## src/rtl/nic8_pkg.sv

```systemverilog
// Shared definitions for the nic8 fetch/control pair.
// State encoding, instruction-register field helpers and opcode constants.
package nic8_pkg;

    typedef enum logic {
        S_FETCH = 1'b0,
        S_EXEC  = 1'b1
    } state_t;

    localparam logic [2:0] DEST_PC = 3'd7;
    localparam logic [2:0] SRC_ROM = 3'd1;
    localparam logic [2:0] SRC_E   = 3'd6;
    localparam logic [7:0] NOP     = 8'h00;

    function automatic logic [2:0] ir_dest(input logic [7:0] ir);
        return ir[6:4];
    endfunction

    function automatic logic [2:0] ir_src(input logic [7:0] ir);
        return ir[2:0];
    endfunction

endpackage

```

## src/rtl/fetch_unit_if.sv

```systemverilog
// ROM and control-decoder signals seen by the fetch unit.
// master = fetch unit side, slave = ROM/control side.
interface fetch_unit_if #(
    parameter int PC_W = 8
);
    logic [PC_W-1:0] romAddr;
    logic [7:0]      romData;
    logic [7:0]      dataBus;
    logic            assertRomBar;
    logic            doJumpBar;
    logic [7:0]      ir;

    modport master (
        output romAddr,
        output ir,
        input  romData,
        input  dataBus,
        input  assertRomBar,
        input  doJumpBar
    );

    modport slave (
        input  romAddr,
        input  ir,
        output romData,
        output dataBus,
        output assertRomBar,
        output doJumpBar
    );
endinterface

```

## src/rtl/fetch_unit_rom_wait_counter.sv

```systemverilog
// Wait-state counter for one ROM access: counts 0..ROM_WAIT.
// done is high on the last cycle of the access; restart begins a new one.
module rom_wait_counter #(
    parameter int ROM_WAIT = 0
) (
    input  logic clk,
    input  logic resetBar,
    input  logic restart,
    input  logic en,
    output logic done
);
    logic [2:0] cnt;

    assign done = (cnt == 3'(ROM_WAIT));

    always_ff @(posedge clk) begin
        if (!resetBar || restart) begin
            cnt <= 3'd0;
        end else if (en && !done) begin
            cnt <= cnt + 3'd1;
        end
    end
endmodule

```

## src/rtl/fetch_unit.sv

```systemverilog
// Program counter / instruction register sequencer with ROM wait states.
// Optional self-jump halt detection when HALT_DETECT_EN is defined.
module fetch_unit
    import nic8_pkg::*;
#(
    parameter int PC_W     = 8,
    parameter int ROM_WAIT = 0
) (
    input  logic            clk,
    input  logic            resetBar,
    fetch_unit_if.master    bus,
    output logic [PC_W-1:0] pc,
    output logic            execStrobe,
    output logic            halted
);
    state_t          state_q, state_d;
    logic [PC_W-1:0] pc_q, pc_d;
    logic [7:0]      ir_q, ir_d;
    logic [PC_W-1:0] target;
    logic            restart, done, strobe;

`ifdef HALT_DETECT_EN
    logic            halt_q, halt_d;
    logic [PC_W-1:0] ir_addr_q, ir_addr_d;
`else
    logic            halt_q;
    assign halt_q = 1'b0;
`endif

    assign target      = PC_W'(bus.dataBus);
    assign bus.romAddr = pc_q;
    assign bus.ir      = ir_q;
    assign pc          = pc_q;
    assign execStrobe  = strobe;
    assign halted      = halt_q;

    rom_wait_counter #(
        .ROM_WAIT(ROM_WAIT)
    ) u_wait (
        .clk     (clk),
        .resetBar(resetBar),
        .restart (restart),
        .en      (!halt_q),
        .done    (done)
    );

    always_ff @(posedge clk) begin
        if (!resetBar) begin
            state_q <= S_FETCH;
            pc_q    <= '0;
            ir_q    <= NOP;
        end else begin
            state_q <= state_d;
            pc_q    <= pc_d;
            ir_q    <= ir_d;
        end
    end

`ifdef HALT_DETECT_EN
    always_ff @(posedge clk) begin
        if (!resetBar) begin
            halt_q    <= 1'b0;
            ir_addr_q <= '0;
        end else begin
            halt_q    <= halt_d;
            ir_addr_q <= ir_addr_d;
        end
    end
`endif

    always_comb begin
        state_d = state_q;
        pc_d    = pc_q;
        ir_d    = ir_q;
        restart = 1'b0;
        strobe  = 1'b0;
`ifdef HALT_DETECT_EN
        halt_d    = halt_q;
        ir_addr_d = ir_addr_q;
`endif
        if (!halt_q) begin
            unique case (state_q)
                S_FETCH: begin
                    if (done) begin
                        ir_d    = bus.romData;
                        pc_d    = pc_q + PC_W'(1);
                        state_d = S_EXEC;
                        restart = 1'b1;
`ifdef HALT_DETECT_EN
                        ir_addr_d = pc_q;
`endif
                    end
                end
                S_EXEC: begin
                    // Register-source instructions finish at once; immediates wait out the ROM.
                    if (bus.assertRomBar || done) begin
                        strobe  = 1'b1;
                        restart = 1'b1;
                        state_d = S_FETCH;
                        if (!bus.doJumpBar) begin
                            pc_d = target;
                        end else if (!bus.assertRomBar) begin
                            pc_d = pc_q + PC_W'(1);
                        end
`ifdef HALT_DETECT_EN
                        if (!bus.doJumpBar && target == ir_addr_q) begin
                            halt_d = 1'b1;
                        end
`endif
                    end
                end
                default: ;
            endcase
        end
    end
endmodule

```

## src/flat_wrapper.sv

```systemverilog
// flat-port wrapper written by rule: the top's interface ports become plain ports
module fetch_unit_flat import nic8_pkg::*;
#(
    parameter int PC_W     = 8,
    parameter int ROM_WAIT = 0
)
  (clk, resetBar, pc, execStrobe, halted, bus_romAddr, bus_ir, bus_romData, bus_dataBus, bus_assertRomBar, bus_doJumpBar);
  fetch_unit_if #(.PC_W(PC_W)) bus_i ();
  input  logic clk;
  input  logic resetBar;
  output logic [PC_W-1:0] pc;
  output logic execStrobe;
  output logic halted;
  output wire logic [$bits(bus_i.romAddr)-1:0] bus_romAddr;
  output wire logic [$bits(bus_i.ir)-1:0] bus_ir;
  input wire logic [$bits(bus_i.romData)-1:0] bus_romData;
  input wire logic [$bits(bus_i.dataBus)-1:0] bus_dataBus;
  input wire logic [$bits(bus_i.assertRomBar)-1:0] bus_assertRomBar;
  input wire logic [$bits(bus_i.doJumpBar)-1:0] bus_doJumpBar;
  assign bus_romAddr = bus_i.romAddr;
  assign bus_ir = bus_i.ir;
  assign bus_i.romData = bus_romData;
  assign bus_i.dataBus = bus_dataBus;
  assign bus_i.assertRomBar = bus_assertRomBar;
  assign bus_i.doJumpBar = bus_doJumpBar;
  fetch_unit #(.PC_W(PC_W), .ROM_WAIT(ROM_WAIT)) u_core (.clk(clk), .resetBar(resetBar), .bus(bus_i), .pc(pc), .execStrobe(execStrobe), .halted(halted));
endmodule
```

## config.mk

```make
export PLATFORM = asap7
export DESIGN_NAME = fetch_unit_flat
export DESIGN_NICKNAME = d
export VERILOG_FILES = /design/src/rtl/nic8_pkg.sv /design/src/rtl/fetch_unit_if.sv /design/src/rtl/fetch_unit_rom_wait_counter.sv /design/src/rtl/fetch_unit.sv /design/src/flat_wrapper.sv
export SDC_FILE = /design/constraint.sdc
export NUM_CORES = 1
export LEC_CHECK = 0
export BUFFER_PORTS_ARGS = -buffer_cell BUFx2_ASAP7_75t_R
export CAP_MARGIN = 20
export CORE_UTILIZATION = 40
export CORNER = TC
export CTS_CLUSTER_SIZE = 25
export DETAILED_ROUTE_END_ITERATION = 6
export PLACE_DENSITY_LB_ADDON = 0.08
export REMOVE_ABC_BUFFERS = 1
export SYNTH_ARGS = -nofsm -noshare
export SYNTH_HDL_FRONTEND = slang
export SYNTH_SLANG_ARGS = --single-unit
```

## constraint.sdc

```tcl
# times in ps, capacitances in fF
create_clock -name clk -period 250 [get_ports clk]
set_input_delay 37.5 -clock clk [delete_from_list [all_inputs] [get_ports clk]]
set_output_delay 37.5 -clock clk [all_outputs]
set_load 5 [all_outputs]
```

==> key figures, run 1 <==
Die
  • Die area: 69.8 um^2
  • Die width: 8.36 um
  • Starting Density: 41.2%
  • Die Y-Extent: 8.36 um
  • Core area: 39.2 um^2
  • IO Pins: 46
  • Cell row count: 23

Finish
  • P&R area growth vs syn: 29.4%
  • Fraction of layout instances using a drive strength above 1: 49.2%
  • Number of diodes: 0
  • Final core occ: 53.3%
  • Final Cell Area: 20.9 um^2
  • Fin nets: 198

Global route
  • Gr usage total: 6.42%
  • Largest net degree at the start of global routing: 23
  • Number of global-route vias before repair: 1347
  • Global-route wire length before repair: 570 um
  • Global route overflow: 0

Timing
  • FMAX: 4110 MHz
  • Slew Limit Fails: 0
  • Slew @ Worst Pin: 77.9 ps
  • Clk_skew: 3.78 ps
  • Tmin final: 243 ps
  • Final setup viols: 0
  • Final hold violation count: 0
  • Slew HR: 75.6%
  • RSZ-0062 raised after global routing: false
  • Final cycle utilization of the critical path: 97.4%

Drt
  • 1st-iter DRT viols: 17
  • Antenna Violating Nets Remaining: 0
  • Vias: 1344
  • Drt total wl: 339 um
  • DRT Pass-1 Iters: 2
  • Via-per-instance ratio: 6.03
  • Remaining DRCs: 0
  • Routed wire per std cell: 1.52 um

Yosys
  • Netlist cell types: 31
  • Cell Area, Synth: 16.2 um^2
  • Syn_area_per_cell: 0.122 um^2
  • Top_reg_cell synth: DFFHQNx1
  • Synth warn: 1
  • Synth Instances: 132
  • Sequential area share after synthesis: 36.1%
  • Share of synthesized registers carrying an async set or reset: 0%
  • Seq cells post-synth: 20

Clocking
  • CTS tree: done
  • Clock Tree Buf Depth: 2
  • # clock sinks: 20
  • Reg clk slew, reported paths: 37 ps
  • H-tree levels: 1
  • CTS root buf: BUFx2
  • CTS Buf Count: 3
  • Clk Latency, worst-skew pair: 47 ps
  • Hold_buf cts: 0

Worst setup path
  • Worst path required time: 213 ps
  • CP bufs+invs: 2
  • Critical path fanouts, max: 2
  • Setup Crit Path Kind: reg2out
  • CP arrival: 206 ps
  • Critical-path cell list: AND3x2, BUFx6f, OA21x2, BUFx3
  • CP delay by family, top: flip-flops
  • CP endpoint kind: output pin
  • Master of the slowest instance on the critical path: DFFHQNx1
  • CP Launch Type: register
  • Slowest Stage Delay on Critical Path: 62 ps

Pwr
  • VDD IR max: 3.31 mV
  • Leak Pwr: 19.2 nW
  • Pwr dens: 10500 nW/um^2

Run status
  • Status: finished clean

Placement
  • DP HPWL: 265 um
  • GPL Wtd Cong: 0.482
  • Port bufs: 44
  • Placed cell areas: 20.3 um^2

Min path
  • Hold crit path type: in2reg

Flow run
  • Max Cap Viol: 0
## final timing paths
check | startpoint | end | slack, ps | cells after the start
worst max-delay path | u_core.u_wait.cnt[1] | execStrobe | 7 | 4
worst min-delay path | bus_assertRomBar | u_core.state_q | 13 | 3
worst max register to register | u_core.bus.romAddr[3] | u_core.bus.romAddr[7] | 17 | 4
worst min register to register | u_core.bus.romAddr[5] | u_core.bus.romAddr[5] | 68 | 1
## area by class of cell
type,count,area (um^2)
tap,46,1.34
clock buffer,4,0.335
sequential,20,5.83
tie,1,0.0437
multi-input combinational,74,8.02
fill,225,18.3
timing repair buffer,57,4.42
inverter,21,0.919
## layout by cell type, fill, tap and decap left out, drive strengths merged, types with 2 or more instances in the layout
cell,n
AND2,7
AND3,5
AO21,13
AO22,4
AO32,5
AOI22,2
BUF,61
DFFHQN,20
INV,21
NAND2,3
NOR2,2
OA21,3
OA211,9
OAI21,3
OR3,5
OR4,3
## per-layer routing
layer / routed length [um] / GRT usage [%] / vias up
M6: 0 / 0 / 0
M7: 0 / 0 / -
M1: - / - / 547
M2: 134 / 14.0 / 698
M5: 18 / 2.41 / 0
M4: 35 / 2.96 / 23
M3: 151 / 12.2 / 76
## synthesized netlist by cell type, types with 2 or more instances
cell type	instances	area, um^2
AND2x2	7	0.612
AND3x1	5	0.437
AO21x1	13	1.14
AO22x1	4	0.525
AO32x1	5	0.583
AOI22x1	2	0.292
BUFx2	13	0.948
BUFx6f	2	0.292
DFFHQNx1	20	5.83
INVx1	21	0.919
NAND2x1	3	0.262
OA211x2	9	1.05
OA21x2	3	0.306
OAI21x1	3	0.350
OR3x1	5	0.437
OR4x1	2	0.204
## state kept, by name (all words and copies together), names as in the netlist
| register | flops |
|---|---|
| u_core.bus.ir | 8 |
| u_core.bus.romAddr | 8 |
| u_core.state_q | 1 |
| u_core.u_wait.cnt | 3 |
## per-stage QoR
| step | hold slack [ps] | std cells | TNS [ps] | setup WS [ps] | power (mW) |
|---|---|---|---|---|---|
| floorplan | 43.3 | 116 | -51.4 | -15.9 | 0.151 |
| global placement | 68.7 | 217 | 0 | 24.6 | 0.174 |
| detailed placement | 69.0 | 217 | 0 | 22.4 | 0.174 |
| CTS | 11.6 | 223 | 0 | 5.72 | 0.222 |
| global route | 9.02 | 223 | 0 | 0.502 | 0.228 |
| finish | 12.7 | 223 | 0 | 6.51 | 0.221 |
## power by group
part           switching (mW)  internal [mW]
logic                  0.0379         0.0281
registers             0.00309          0.101
clock network          0.0306         0.0197
## worst min-delay path, stage by stage
cell and delay, ps:
BUFx2 15, OR3x1 17, AOI21x1 9
## timing repair
action                                  in CTS  in global routing
hold endpoints to repair                     0                  0
setup buffers                                2                  0
endpoints found under the setup margin       1                  0
resized for setup                            3                  0
## cells by family (layout without fill, tap and decap cells)
family	after synthesis	after routing	synth area share, %
other	1	1	0.271
XOR/XNOR	1	1	0.993
AND/OR/NAND/NOR	28	28	16.2
AO/OA/AOI/OAI	45	45	32.4
flip-flops	20	20	36.1
buffers and inverters	37	82	14.1
Note: power is estimated with default switching activity, not from simulation.
==> run 2: changes to the inputs <==
--- a/config.mk
+++ b/config.mk
@@ -5,6 +5,7 @@
 export SDC_FILE = /design/constraint.sdc
 export NUM_CORES = 1
 export LEC_CHECK = 0
+export ABC_AREA = 1
 export BUFFER_PORTS_ARGS = -buffer_cell BUFx2_ASAP7_75t_R
 export CAP_MARGIN = 20
 export CORE_UTILIZATION = 40
==> run 2 against run 1 <==
Clock power shrank 9.1%. Register-to-register slack lost 5 ps. Global-route usage is 0.77 points lower. Worst hold slack got worse by 9.5 ps. Critical path type unchanged. Critical endpoint unchanged.
==> key figures, run 2 <==
Drt
  • Via-per-instance ratio: 5.30
  • Routed wire per std cell: 1.33 um
  • Antenna Violating Nets Remaining: 0
  • 1st-iter DRT viols: 6
  • M4 Wirelength: 34 um
  • Drt total wl: 322 um
  • Vias: 1288
  • Remaining DRCs: 0
  • DR WL M3: 147 um
  • DRT Pass-1 Iters: 3
  • Wire length on M2: 119 um

Clocking
  • CTS tree: done
  • Clock Tree Buf Depth: 2
  • # clock sinks: 20
  • Hold_buf cts: 0
  • CTS root buf: BUFx2
  • Reg clk slew, reported paths: 38 ps
  • Clk Latency, worst-skew pair: 48 ps
  • H-tree levels: 1
  • CTS Buf Count: 3

Placement
  • GPL Wtd Cong: 0.485
  • Port bufs: 44
  • DP HPWL: 268 um

Yosys
  • Share of the synthesized area in the top cell type: 32.9%
  • Sequential area share after synthesis: 32.9%
  • Netlist cell types: 25
  • Simple-Gate Fraction of Synth Area: 26.6%
  • Largest family of logic cells by synthesized area: compound AO/OA/AOI/OAI gates
  • Seq cells post-synth: 20
  • Post-synth top cells: 21 x INVx1, 20 x DFFHQNx1, 17 x OAI21x1
  • Largest cells by area after synthesis: DFFHQNx1 33%, OAI21x1 11%, AOI21x1 8.6%
  • Adder-Cell Fraction of Synth Area: 0%
  • Synth Instances: 145
  • Syn_area_per_cell: 0.122 um^2
  • Top_reg_cell synth: DFFHQNx1
  • Compound-Gate Fraction of Synth Area: 27.2%
  • Most common cell in the synthesized netlist: INVx1
  • XOR/XNOR Fraction of Synth Area: 0.905%
  • Share of synthesized registers carrying an async set or reset: 0%
  • Yosys top cell by area: DFFHQNx1
  • Cell Area, Synth: 17.7 um^2
  • Synth warn: 1

Finish
  • Number of diodes: 0
  • Most common cell after layout, fill and taps aside: BUFx2
  • Highest-count cells in the layout ignoring fill and taps: 46 x BUFx2, 21 x INVx1, 20 x DFFHQNx1
  • Fraction of layout instances using a drive strength above 1: 44.6%
  • P&R area growth vs syn: 29.5%
  • Final core occ: 53.8%
  • Fin nets: 216

Pwr
  • Sw Ratio: 36.8%
  • Leak Pwr: 20.0 nW
  • Sequential fraction of design power: 47.1%
  • Comb power frac: 32.9%
  • Total power: 0.228 mW
  • Sw Pwr: 0.0838 mW
  • Clock power share: 20.0%
  • VDD IR max: 2.02 mV
  • Pwr dens: 9940 nW/um^2
  • Cell Int Power: 0.144 mW

Die
  • Die area: 74.9 um^2
  • Cell row count: 24
  • Starting Density: 41.5%
  • Die Y-Extent: 8.65 um
  • IO Pins: 46
  • Core area: 42.7 um^2
  • Die width: 8.65 um

Timing
  • Clk_skew: 4.27 ps
  • Slew Limit Fails: 0
  • Final cycle utilization of the critical path: 96.0%
  • Hold WS: 3.22 ps
  • Final hold violation count: 0
  • Slew HR: 68.3%
  • FMAX: 4170 MHz
  • Final setup viols: 0
  • RSZ-0062 raised after global routing: false
  • Tmin final: 240 ps
  • Setup tns final: 0 ps
  • Slew @ Worst Pin: 102 ps

Min path
  • Hold crit path type: in2reg
  • Hold path cells: 3

Worst setup path
  • Worst R2R Setup Slack: 12 ps
  • Reg-to-reg startpoint: u_core.u_wait.cnt[0]
  • CP endpoint kind: output pin
  • Worst path required time: 213 ps
  • Master of the slowest instance on the critical path: DFFHQNx1
  • Critical-path cell list: AND3x4, NOR2x2, NOR2x1, BUFx3
  • R2r worst-path depth: 7
  • Crit path from: u_core.u_wait.cnt[0]
  • Setup Crit Path Kind: reg2out
  • CP Launch Type: register
  • Slowest Stage Delay on Critical Path: 63 ps
  • Critical path fanouts, max: 3
  • R2r endpoint: u_core.bus.romAddr[0]
  • Critical path endpoint: execStrobe
  • CP arrival: 202 ps

Global route
  • Global-route wire length before repair: 543 um
  • Global route overflow: 0
  • Largest net degree at the start of global routing: 13
  • Number of global-route vias before repair: 1332
  • Gr usage total: 5.65%

Flow run
  • Max Cap Viol: 0

Run status
  • Status: finished clean
-- run 2: through the flow --
step / worst slack (ps) / instance area [um^2] / std cells
finish: 10.0 / 22.9 / 243
global route: 1.59 / 22.9 / 243
CTS: 1.54 / 22.5 / 240
detailed placement: 22.0 / 21.9 / 232
global placement: 26.3 / 21.9 / 232
floorplan: -1.48 / 16.6 / 133
-- run 2: kinds of logic (layout without fill, tap and decap cells) --
| kind of cell | after synthesis | in the layout |
|---|---|---|
| flops | 20 | 20 |
| xor+xnor | 1 | 1 |
| buf+inv | 35 | 85 |
| simple gates | 46 | 46 |
| other cells | 1 | 1 |
| compound gates | 42 | 42 |
-- run 2: metal layers --
metal	vias up	share of wire [%]	global-route usage [%]
M1	549	-	-
M2	645	37	11.1
M3	68	46	10.9
M4	26	11	2.61
M5	0	6.5	3.02
M6	0	0	0
M7	-	0	0
-- run 2: how the worst min path moves through the flow --
| stage | start | to | slack, ps |
|---|---|---|---|
| final | bus_romData[7] | u_core.bus.ir[7] | 3 |
| after global placement | u_core.bus.ir[5] | u_core.bus.ir[5] | 53 |
| after global routing | bus_romData[7] | u_core.bus.ir[7] | 0.2 |
| after detailed placement | u_core.bus.ir[7] | u_core.bus.ir[7] | 53 |
| after floorplan | resetBar | u_core.bus.ir[0] | 38 |
| after CTS | bus_romData[7] | u_core.bus.ir[7] | 2 |
-- run 2: timing repair --
| action | CTS | global route |
|---|---|---|
| gates resized for setup | 2 | 2 |
| pin swaps | 1 | 1 |
| setup buffers | 4 | 3 |
| setup endpoints to repair | 1 | 1 |
-- run 2: final cells by class --
class / count / area (um^2)
fillers: 246 / 19.7
multi-input cells: 89 / 9.87
flip-flops and latches: 20 / 5.83
repair buffers: 58 / 4.45
well taps: 48 / 1.40
inverters: 23 / 1.06
clock buffers: 3 / 0.219
clock inverters: 1 / 0.0729
tie cells: 1 / 0.0437
-- run 2: worst max-delay path: cells and delay by family (launching register included) --
kind,cells,cell delay [ps]
DFF,1,63
buffers and inverters,1,27
and+or+nand+nor,3,64
-- run 2: power by group through the flow --
stage	registers (mW)	clock network, mW	logic [mW]
2_1_floorplan	0.112	0	0.0507
3_3_place_gp	0.112	0	0.0746
3_5_place_dp	0.112	0	0.0749
4_1_cts	0.107	0.0469	0.0753
5_1_grt	0.108	0.0496	0.0784
6_report	0.107	0.0457	0.0750
